===== config.mk =====
export PLATFORM = ihp-sg13g2
export DESIGN_NAME = serial_subtractor
export DESIGN_NICKNAME = d
export VERILOG_FILES = /design/src/rtl/serial_subtractor_pkg.sv /design/src/rtl/serial_subtractor_half_subtractor.sv /design/src/rtl/serial_subtractor.sv
export SDC_FILE = /design/constraint.sdc
export NUM_CORES = 1
export LEC_CHECK = 0
export CAP_MARGIN = 40
export CELL_PAD_IN_SITES_DETAIL_PLACEMENT = 0
export CELL_PAD_IN_SITES_GLOBAL_PLACEMENT = 2
export CORE_MARGIN = 22
export CORE_UTILIZATION = 31
export DETAILED_ROUTE_END_ITERATION = 8
export DONT_BUFFER_PORTS = 1
export GPL_TIMING_DRIVEN = 0
export PLACE_DENSITY = 0.63
export REMOVE_ABC_BUFFERS = 1
export SETUP_SLACK_MARGIN = 0.4
export SLEW_MARGIN = 20
export SYNTH_ARGS = -nofsm -noshare
export SYNTH_HDL_FRONTEND = slang
export SYNTH_HIERARCHICAL = 1
export SYNTH_SLANG_ARGS = --single-unit

===== constraint.sdc =====
create_clock -name CLK -period 1.15 [get_ports CLK]
set_input_delay 0.0575 -clock CLK [delete_from_list [all_inputs] [get_ports CLK]]
set_output_delay 0.0575 -clock CLK [all_outputs]
set_load 0.005 [all_outputs]

===== src/rtl/serial_subtractor_pkg.sv =====
// Shared definitions for the bit-serial subtractor: FSM encodings and counter sizing.
package serial_subtractor_pkg;

    typedef enum logic [1:0] {
        ST_IDLE   = 2'd0,
        ST_SHIFT  = 2'd1,
        ST_FINISH = 2'd2
    } state_t;

    // Bit counter width; it only has to reach WIDTH-1.
    function automatic int cnt_w(input int width);
        return $clog2(width);
    endfunction

endpackage


===== src/rtl/serial_subtractor_half_subtractor.sv =====
// Combinational half-subtractor cell; two of these plus a borrow FF make a full subtractor.
module half_subtractor (
    input  logic A,
    input  logic B,
    output logic DIFF,
    output logic BORROW
);

    assign DIFF   = A ^ B;
    assign BORROW = ~A & B;

endmodule


===== src/rtl/serial_subtractor.sv =====
// Bit-serial A - B, LSB first, one bit per clock, with START/BUSY/DONE handshake.
module serial_subtractor
    import serial_subtractor_pkg::*;
#(
    parameter int WIDTH = 8
) (
    input  logic             CLK,
    input  logic             RST,
    input  logic             START,
    input  logic [WIDTH-1:0] A,
    input  logic [WIDTH-1:0] B,
    output logic             BUSY,
    output logic             DONE,
    output logic [WIDTH-1:0] DIFF,
    output logic             BORROW,
    output logic             OVF
);

    localparam int            CW   = cnt_w(WIDTH);
    localparam logic [CW-1:0] LAST = CW'(WIDTH - 1);

    state_t           state;
    logic [WIDTH-1:0] a_sr, b_sr;
    logic [WIDTH-2:0] res;
    logic [CW-1:0]    cnt;
    logic             bin, amsb, bmsb;

    logic             d0, br0, d, br1, bout;
    logic [WIDTH-1:0] shf;

    half_subtractor u_hs0 (.A(a_sr[0]), .B(b_sr[0]), .DIFF(d0), .BORROW(br0));
    half_subtractor u_hs1 (.A(d0),      .B(bin),     .DIFF(d),  .BORROW(br1));

    assign bout = br0 | br1;
    // res keeps only the WIDTH-1 lower bits; the final bit arrives on the last edge
    // and goes straight into DIFF together with them.
    assign shf  = {d, res};

    always_ff @(posedge CLK) begin
        if (RST) begin
            state  <= ST_IDLE;
            a_sr   <= '0;
            b_sr   <= '0;
            res    <= '0;
            cnt    <= '0;
            bin    <= 1'b0;
            amsb   <= 1'b0;
            bmsb   <= 1'b0;
            BUSY   <= 1'b0;
            DONE   <= 1'b0;
            DIFF   <= '0;
            BORROW <= 1'b0;
            OVF    <= 1'b0;
        end else begin
            case (state)
                ST_IDLE: begin
                    DONE <= 1'b0;
                    if (START) begin
                        a_sr  <= A;
                        b_sr  <= B;
                        amsb  <= A[WIDTH-1];
                        bmsb  <= B[WIDTH-1];
                        bin   <= 1'b0;
                        cnt   <= '0;
                        BUSY  <= 1'b1;
                        state <= ST_SHIFT;
                    end
                end
                ST_SHIFT: begin
                    a_sr <= a_sr >> 1;
                    b_sr <= b_sr >> 1;
                    res  <= shf[WIDTH-1:1];
                    bin  <= bout;
                    cnt  <= cnt + 1'b1;
                    if (cnt == LAST) begin
                        BUSY   <= 1'b0;
                        DONE   <= 1'b1;
                        DIFF   <= shf;
                        BORROW <= bout;
                        OVF    <= (amsb ^ bmsb) & (amsb ^ d);
                        state  <= ST_FINISH;
                    end
                end
                ST_FINISH: begin
                    DONE  <= 1'b0;
                    state <= ST_IDLE;
                end
                default: begin
                    BUSY  <= 1'b0;
                    DONE  <= 1'b0;
                    state <= ST_IDLE;
                end
            endcase
        end
    end

endmodule


==> results.md, run 1 <==
- Critical path's slowest cell: dfrbpq_2
- Max Fclk: 959 MHz
- Share of layout cells above drive strength 1: a little over a fifth
- Startpoint Class: flop
- I/O Pins: 31
- Worst-path clk slew: roughly 50 ps
- Layout area overhead: 31.2%
- Vias per cell: 5.54
- Outcome: finished, violations left
- Die Ht: ~160 um
- Placer Congestion: around 0.48
- Max Cap Viol: 0
- Minimum hold slack: -121 ps
- CP cell instances: buf_8 -> buf_16 -> or2_1 -> buf_8 -> buf_2 -> and3_1 -> a221oi_1
- Clock tree from TritonCTS: built
- Drt first pass iters: 4
- Avg Inst Size Synth: 16.9 um^2
- Multi-input gate area: around 1700 um^2
- P_leak: about 0.5 uW
- Final Hold Viols: 42
- Failing checks: negative hold slack
- H-Tree Depth: 3
- Input/output buffers: 0
- Yosys warning count: 5
- Drt wl/cell: ~25 um
- Tightest Hold Check Type: in -> reg
- Starting density of the core: between 30% and 40%
- Distinct cells, synth: 27
- # Taps: 0
- Number of global-route vias before repair: a little under 2000
- Synth Instances: about 240
- Worst-Margin Slew: around 170 ps
- First-pass GRT wire length: 13.0 mm
- Final critical-path required period: ~1000 ps
- Pwr Total: between 3000 and 4000 uW
- CP Data Required Time: 1250 ps
- PwrDens: just under 600 nW/um^2
- Worst Skew: 4.63 ps
- DP HPWL: between 5 and 6 mm
- CTS buffer count: 9
- Die X: between 150 and 200 um
- Yosys reg bits: 43
- Iter 0 DRT Violations: 88
- Critical path arrival: ~1100 ps
- Initial antenna violation count: 0
- Total number of vias: between 1500 and 2000
- Detail Route Antenna Nets: 0
- Sequential fraction of the synthesis area: between 50% and 60%
- RSZ-0062 raised after global routing: true
- Slew headroom: between 90% and 100%
- Netlist Area Pre-Place: 4070 um^2
- Nature of the critical path endpoint: flop
- Peak VDD IR: ~10 mV
- Die area: ~25000 um^2
- Setup-failing EPs final: 0
- Buf/Inv on CP: 4
- Pins over their fanout limit: 0
- # DRC: 0
- Max-slew violation count: 0
- Fillers: approximately 800
- CP dominant cell by count: buf_8
- Clock sink count: 43
- Crit-path max cell delay: 200 ps
- Root Buffer: buf_4
- Clock buffer depth: 2
- GR Util All Layers: ~4.6%
- NumNets Final: 339
- Largest net degree at the start of global routing: between 40 and 50
- WS Path Type: reg -> reg
- CP Max Fanout: 7
- Sequential Area: about 2100 um^2
- Setup WS pre-CTS: -517 ps
- Total grt overflow: 0
- Inserted Diodes: 0
- Top delay family on crit path: buffers and inverters
- WL final: between 8 and 9 mm
- Placement Rows: 30
- Period utilization: 90.7%
- Post-route worst setup slack: 107 ps
- Core Area: around 13000 um^2
- Clock latency on the worst-skew pair: 230 ps
## power breakdown
part	internal [uW]	switching (uW)
Sequential	2090	23.8
Combinational	211	149
Clock	301	360
Total	2600	533
## kinds of logic (layout without fill, tap and decap cells)
logic type	after synthesis	in the layout	synth area share, %
AOI/OAI and AO/OA	61	61	15.7
DFF	43	43	51.8
and+or+nand+nor	95	95	22.6
buffers and inverters	38	78	8.61
xor gates and xnor gates	2	2	0.714
muxes	1	1	0.446
other	1	43	0.178
## worst paths after layout
kind / slack (ps) / from / to / cells past startpoint
max reg2reg: 110 / state[0] / b_sr[5] / 7
min: -120 / RST / DIFF[2] / 1
min reg2reg: 300 / res[0] / res[0] / 2
max: 110 / state[0] / b_sr[5] / 7
## layer usage
metal   GRT usage [%]  vias to the layer above  wire [um]
Metal2           11.9                      790       4590
Metal4              0                        0         14
Metal5              0                        -          0
Metal3           7.24                        7       3620
Metal1              -                      992          -
## sequential cells by signal, summed over array words and instances (netlist names)
signal	count
a_sr	8
BUSY	1
BORROW	1
b_sr	8
bmsb	1
OVF	1
DIFF	8
state	2
DONE	1
bin	1
amsb	1
cnt	3
res	7
## synth_stat cells, drive strengths merged
library cell | n | area share [%]
nor3 | 5 | 1.3
or2 | 1 | 0.22
o21ai | 17 | 3.8
nand3b | 15 | 4.7
nor2 | 6 | 1.1
buf | 22 | 6.4
dfrbpq | 43 | 52
a22oi | 1 | 0.27
nor4 | 1 | 0.27
mux2 | 1 | 0.45
nand3 | 11 | 2.5
a21o | 2 | 0.62
nand2 | 30 | 5.4
a21oi | 27 | 6.0
tiehi | 1 | 0.18
xor2 | 2 | 0.71
nand2b | 6 | 1.3
and3 | 15 | 4.7
inv | 16 | 2.2
a221oi | 14 | 5.0
nor2b | 5 | 1.1
## final cells by class
class	count	area share, %
clock buffer	9	2.45
clock inverter	5	0.510
inverter	16	1.67
multi-input combinational	159	32.1
sequential	43	39.6
tie	43	5.85
timing repair buffer	48	17.8
## layout by cell type, fill, tap and decap left out, types with 2 or more instances in the layout
cell,instances
nor2b_1,4
inv_1,20
nand2_2,7
buf_8,16
buf_16,8
nor3_2,5
nor2_1,4
nand2_1,23
tiehi,43
a21oi_1,20
dfrbpq_1,40
nor2_2,2
dfrbpq_2,3
a221oi_1,14
nand2b_1,6
buf_2,8
nand3b_1,15
a21oi_2,7
xor2_1,2
a21o_1,2
nand3_1,11
and3_1,15
o21ai_1,17
buf_4,12
buf_1,13
## what timing repair did
item,4_1_cts,5_1_grt
setup buffers,19,3
hold endpoints to repair,41,42
endpoints found under the setup margin,43,43
pin swaps,34,36
resized for setup,82,21
## stage by stage
step	hold WS (ps)	utilization, %	cell area, um^2	TNS (ps)	cells
after floorplan	110	-	4110	-3480	261
after global placement	132	31.7	4110	-28270	261
after detailed placement	136	33.2	4300	-10300	287
after CTS	-114	39.9	5170	0	320
after global routing	-125	41.2	5340	0	323
final	-121	41.2	5340	0	323
Power figures use the tool's default switching activity.
==> inputs of run 2 (changes only) <==
==> constraint.sdc (replaced) <==
create_clock -name CLK -period 1.15 [get_ports CLK]
set_input_delay 0.115 -clock CLK [delete_from_list [all_inputs] [get_ports CLK]]
set_output_delay 0.115 -clock CLK [all_outputs]
set_load 0.005 [all_outputs]
==> results.md, run 2 (synthesis results as in run 1) <==
- Outcome: finished, violations left
- Failing checks: negative hold slack
- Placement Rows: 30 (unchanged)
- Input/output buffers: 0 (unchanged)
- Worst Skew: 4.59 ps (-0.0413 ps)
- DP Area: 4300 um^2 (unchanged)
- Largest registers: DIFF (8), a_sr (8), b_sr (8)
- Total grt overflow: 0 (unchanged)
- H-Tree Depth: 3 (unchanged)
- Clock latency on the worst-skew pair: 230 ps (about the same)
- CP cell instances: buf_8 -> buf_16 -> or2_1 -> buf_8 -> buf_16 -> nand2_2 -> buf_8 -> a221oi_1
- Fillers: 814 (unchanged)
- # DRC: 0 (unchanged)
- Vias per cell: 5.53 (-0.22%)
- Most frequent cells in the layout: 43 x tiehi, 40 x dfrbpq_1, 23 x nand2_1
- Drt first pass iters: 4 (unchanged)
- CP Data Required Time: 1250 ps (about the same)
- Minimum hold slack: -64.2 ps (+57.1 ps)
- Buf/Inv on CP: 5 (+1)
- Max-slew violation count: 0 (unchanged)
- Starting density of the core: 31.4% (unchanged)
- Die area: 25100 um^2 (unchanged)
- Share of layout cells above drive strength 1: 22.0% (unchanged)
- Total number of vias: 1785 (-0.22%)
- Startpoint Class: flop
- Peak VDD IR: 9.71 mV (about the same)
- Critical path arrival: 1130 ps (about the same)
- Period utilization: 90.4% (-0.28 points)
- Slack of the worst reg-to-reg path: 110 ps (about the same)
- Critical path depth in cells: 8 (+1)
- Die X: 159 um (unchanged)
- Commonest non-fill, non-tap cell in the layout: tiehi
- FF-to-FF Start: state[0]
- CP dominant cell by count: buf_8
- Final Non-Filler Cells: 323 (unchanged)
- Clock buffer depth: 2 (unchanged)
- Max Fclk: 962 MHz (+0.31%)
- Clock tree from TritonCTS: built
- I/O Pins: 31 (unchanged)
- Slew headroom: 92.9% (-0.098 points)
- Drt wl/cell: 25.6 um (+0.47%)
- Root Buffer: buf_4
- Nature of the critical path endpoint: flop
- Final Hold Viols: 41 (-2.4%)
- Clock sink count: 43 (unchanged)
- Tightest Hold Check Type: in -> reg
- Fin util: 41.2% (unchanged)
- Top delay family on crit path: buffers and inverters
- Placer Congestion: 0.476 (unchanged)
- P_leak: 0.508 uW (about the same)
- DP HPWL: 5.54 mm (unchanged)
- CP Max Fanout: 8 (+1)
- PwrDens: 587 nW/um^2 (about the same)
- Sequential Area: 2110 um^2 (unchanged)
- CTS buffer count: 9 (unchanged)
- Worst-Margin Slew: 177 ps (+2.47 ps)
- Critical path's slowest cell: dfrbpq_2
- Max Cap Viol: 0 (unchanged)
- Non-Filler Cell Area, Final: 5340 um^2 (unchanged)
- Pwr Total: 3130 uW (about the same)
- Initial antenna violation count: 0 (unchanged)
- WL final: 8.26 mm (+0.47%)
- Multi-input gate area: 1710 um^2 (unchanged)
- Inserted Diodes: 0 (unchanged)
- Number of instances in the placed design: 287 (unchanged)
- RSZ-0062 raised after global routing: true
- Worst hold stages: 1 (unchanged)
- Crit-path max cell delay: 200 ps (about the same)
- Layout area overhead: 31.2% (unchanged)
- Largest net degree at the start of global routing: 45 (unchanged)
- Iter 0 DRT Violations: 95 (+8.0%)
- Setup-failing EPs final: 0 (unchanged)
- WS Path Type: reg -> reg
- Worst-path clk slew: 50 ps (about the same)
- First-pass GRT wire length: 13.0 mm (about the same)
- FF-to-FF path depth: 8 (+1)
- Final critical-path required period: 1040 ps (-3.26 ps)
- Detail Route Antenna Nets: 0 (unchanged)
- Pins over their fanout limit: 0 (unchanged)
- Worst setup endpoint: b_sr[5]
- # Taps: 0 (unchanged)
- Die Ht: 159 um (unchanged)
- Critical R2R Capture: b_sr[5]
- Number of global-route vias before repair: 1958 (+0.051%)
- GR Util All Layers: 4.64% (unchanged)
- NumNets Final: 339 (unchanged)
- Core Area: 13000 um^2 (unchanged)
- Worst Setup SP: state[0]
[run 2: timing repair]
| item | CTS | global route |
|---|---|---|
| setup buffers | 19 | 3 |
| gates cloned | 0 | 0 |
| hold endpoints to repair | 41 | 41 |
| pin swaps | 34 | 34 |
| gates resized for setup | 82 | 21 |
| setup endpoints to repair | 43 | 43 |
[run 2: worst min-delay path by stage]
stage,startpoint,end,slack [ps]
2_1_floorplan,RST,DIFF[0],170
3_3_place_gp,RST,DIFF[2],190
3_5_place_dp,RST,DIFF[2],190
4_1_cts,RST,DIFF[2],-60
5_1_grt,RST,DIFF[7],-70
6_report,RST,DIFF[2],-60
[run 2: power by group]
part	total [uW]	switching, uW	internal [uW]
clock	661	360	301
combinational	359	149	211
sequential	2110	23.7	2090
[run 2: per-layer routing]
layer / global-route usage (%) / routed length [um] / vias to the layer above
Metal1: - / - / 993
Metal2: 11.9 / 4610 / 783
Metal3: 7.24 / 3630 / 9
Metal4: 0 / 20 / 0
Metal5: 0 / 0 / -
[run 2: final cells by class]
class	instances	area share [%]
clock buffers	9	2.45
flip-flops and latches	43	39.6
clock inverters	5	0.510
tie cells	43	5.85
inverters	16	1.67
repair buffers	48	17.8
multi-input cells	159	32.1
[run 2: through the flow]
stage	setup slack [ps]	TNS, ps
floorplan	-162	-3480
global placement	-857	-28270
detailed placement	-517	-10300
CTS	91.9	0
global route	42.4	0
finish	111	0
==> inputs of run 3 (changes only) <==
--- a/config.mk
+++ b/config.mk
@@ -8,8 +8,9 @@
 export CAP_MARGIN = 40
 export CELL_PAD_IN_SITES_DETAIL_PLACEMENT = 0
 export CELL_PAD_IN_SITES_GLOBAL_PLACEMENT = 2
-export CORE_MARGIN = 22
+export CORE_MARGIN = 20
 export CORE_UTILIZATION = 31
+export CTS_CLUSTER_SIZE = 8
 export DETAILED_ROUTE_END_ITERATION = 8
 export DONT_BUFFER_PORTS = 1
 export GPL_TIMING_DRIVEN = 0
==> results.md, run 3 (synthesis results as in run 1) <==
- Die Ht: 155 um (-2.5%)
- Clock sink count: 43 (unchanged)
- Crit-path max cell delay: 190 ps (about the same)
- Post-route worst setup slack: 107 ps (-3.86 ps)
- Clock share of power: 21.2% (about the same)
- H-Tree Depth: 3 (unchanged)
- CP cell instances: buf_8 -> buf_16 -> or2_1 -> buf_1 -> buf_1 -> buf_1 -> buf_1 -> buf_1 -> a21oi_1 -> a21o_1
- Setup_tns: 0 ps (unchanged)
- Worst-path clk slew: 50 ps (about the same)
- # DRC: 0 (unchanged)
- Largest net degree at the start of global routing: 45 (unchanged)
- Pins over their fanout limit: 0 (unchanged)
- Initial antenna violation count: 0 (unchanged)
- Tightest Hold Check Type: in -> reg
- Setup WS pre-CTS: -442 ps (+75.3 ps)
- WS Path Type: reg -> reg
- CTS buffer count: 9 (unchanged)
- Iter 0 DRT Violations: 81 (-15%)
- Layout area overhead: 33.8%
- Sequential power share: 67.4% (about the same)
- P_int: 2600 uW (about the same)
- Input/output buffers: 0 (unchanged)
- Clock tree from TritonCTS: built
- Max Fclk: 959 MHz (-0.37%)
- Die area: 23900 um^2 (-5.0%)
- Psw: 534 uW (+0.41%)
- P_leak: 0.473 uW (-7.0%)
- DP HPWL: 5.43 mm (-2.0%)
- # Taps: 0 (unchanged)
- Period utilization: 90.7% (+0.34 points)
- Combinational Power Share: 11.3% (-0.2 points)
- WL final: 8.36 mm (+1.1%)
- Max Cap Viol: 0 (unchanged)
- Placer Congestion: 0.467 (-2.0%)
- Startpoint Class: flop
- Hold path startpoint: RST
- Setup-failing EPs final: 0 (unchanged)
- Die X: 155 um (-2.5%)
- Clock latency on the worst-skew pair: 240 ps (about the same)
- Inserted Diodes: 0 (unchanged)
- Buf/Inv on CP: 7 (+2)
- CP Data Required Time: 1270 ps (+20 ps)
- I/O Pins: 31 (unchanged)
- Critical path arrival: 1170 ps (+40 ps)
- CP dominant cell by count: buf_1
- GR Util All Layers: 4.94% (+0.30 points)
- Final critical-path required period: 1040 ps (+3.86 ps)
- Placement Rows: 29 (-3.3%)
- Starting density of the core: 32.5% (+1.1 points)
- Minimum hold slack: -71.9 ps (-7.72 ps)
- Failing checks: negative hold slack
- Final Hold Viols: 41 (unchanged)
- Sw frac: 17.0% (+0.063 points)
- FF-to-FF Start: state[0]
- Core Area: 12500 um^2 (-3.3%)
- Drt first pass iters: 4 (unchanged)
- Commonest non-fill, non-tap cell in the layout: tiehi
- Most frequent cells in the layout: 43 x tiehi, 40 x dfrbpq_1, 24 x a21oi_1
- RSZ-0062 raised after global routing: true
- First-pass GRT wire length: 13.0 mm (about the same)
- Max-slew violation count: 0 (unchanged)
- Worst Skew: 4.93 ps (+0.344 ps)
- Detail Route Antenna Nets: 0 (unchanged)
- Vias per cell: 5.49 (-0.58%)
- Critical path's slowest cell: dfrbpq_2
- Fillers: 785 (-3.6%)
- Number of global-route vias before repair: 1929 (-1.5%)
- Outcome: finished, violations left
- Largest registers: DIFF (8), a_sr (8), b_sr (8)
- Nature of the critical path endpoint: flop
- Slew headroom: 93.1% (+0.13 points)
- Top delay family on crit path: buffers and inverters
- Worst Setup SP: state[0]
- Worst-Margin Slew: 174 ps (-3.26 ps)
- NumNets Final: 354 (+4.4%)
- Total number of vias: 1857 (+4.0%)
- Total grt overflow: 0 (unchanged)
- Root Buffer: buf_4
- Fin util: 43.5% (+2.3 points)
- Clock buffer depth: 2 (unchanged)
- Peak VDD IR: 10.6 mV (+8.7%)
- PwrDens: 576 nW/um^2 (-1.9%)
- Share of layout cells above drive strength 1: 19.8% (-2.2 points)
- Drt wl/cell: 24.7 um (-3.4%)
- CP Max Fanout: 4 (-4)
[run 3: cell types whose count changed in the layout (fill, tap and decap cells not counted), moves of 3 or more]
cell | before | now
dlygate4sd3_1 | 0 | 8
a21oi_1 | 20 | 24
a21oi_2 | 7 | 3
buf_1 | 13 | 17
buf_4 | 12 | 15
[run 3: layout make-up]
cell class	count	area [um^2]	area share (%)
Clock buffer	9	131	2.40
Clock inverter	5	27.2	0.500
Inverter	16	88.9	1.63
Multi-Input combinational cell	159	1670	30.8
Sequential cell	43	2110	38.8
Tie cell	43	312	5.74
Timing Repair Buffer	63	1100	20.1
[run 3: per-stage QoR]
step	power, uW	cell area, um^2	cells
after detailed placement	2320	4300	287
after floorplan	2260	4110	261
final	3140	5440	338
after global placement	2310	4110	261
after CTS	3120	5120	322
after global routing	3260	5440	338
[run 3: layer usage]
layer   GRT usage, %  wire (um)  vias up
Metal4             0         56        0
Metal3          7.68       3710       14
Metal1             -          -     1024
Metal5             0          0        -
Metal2          12.7       4590      819
[run 3: timing repair]
action | CTS | global route
gates resized for setup | 76 | 17
pin swaps | 28 | 28
gates cloned | 0 | 0
setup endpoints to repair | 43 | 43
setup buffers | 21 | 8
hold endpoints to repair | 41 | 41
[run 3: worst register-to-register path, stage delays in order (launching register included)]
cell and delay, ps:
dfrbpq_2 190, buf_8 80, buf_16 70, or2_1 120, buf_1 70, buf_1 60
buf_1 60, buf_1 60, buf_1 70, a21oi_1 70, a21o_1 70
[run 3: path summary, 6_finish.rpt]
check	to	slack, ps	depth (start not counted)
setup / recovery	cnt[2]	110	10
setup reg to reg	cnt[2]	110	10
hold reg to reg	res[0]	290	2
hold / removal	res[6]	-70	1
[run 3: power by group through the flow]
stage / Sequential [uW] / Clock [uW] / Combinational, uW
global placement: 2150 / 0 / 159
CTS: 2110 / 703 / 304
global route: 2120 / 759 / 388
floorplan: 2140 / 0 / 125
finish: 2110 / 666 / 355
detailed placement: 2140 / 0 / 184
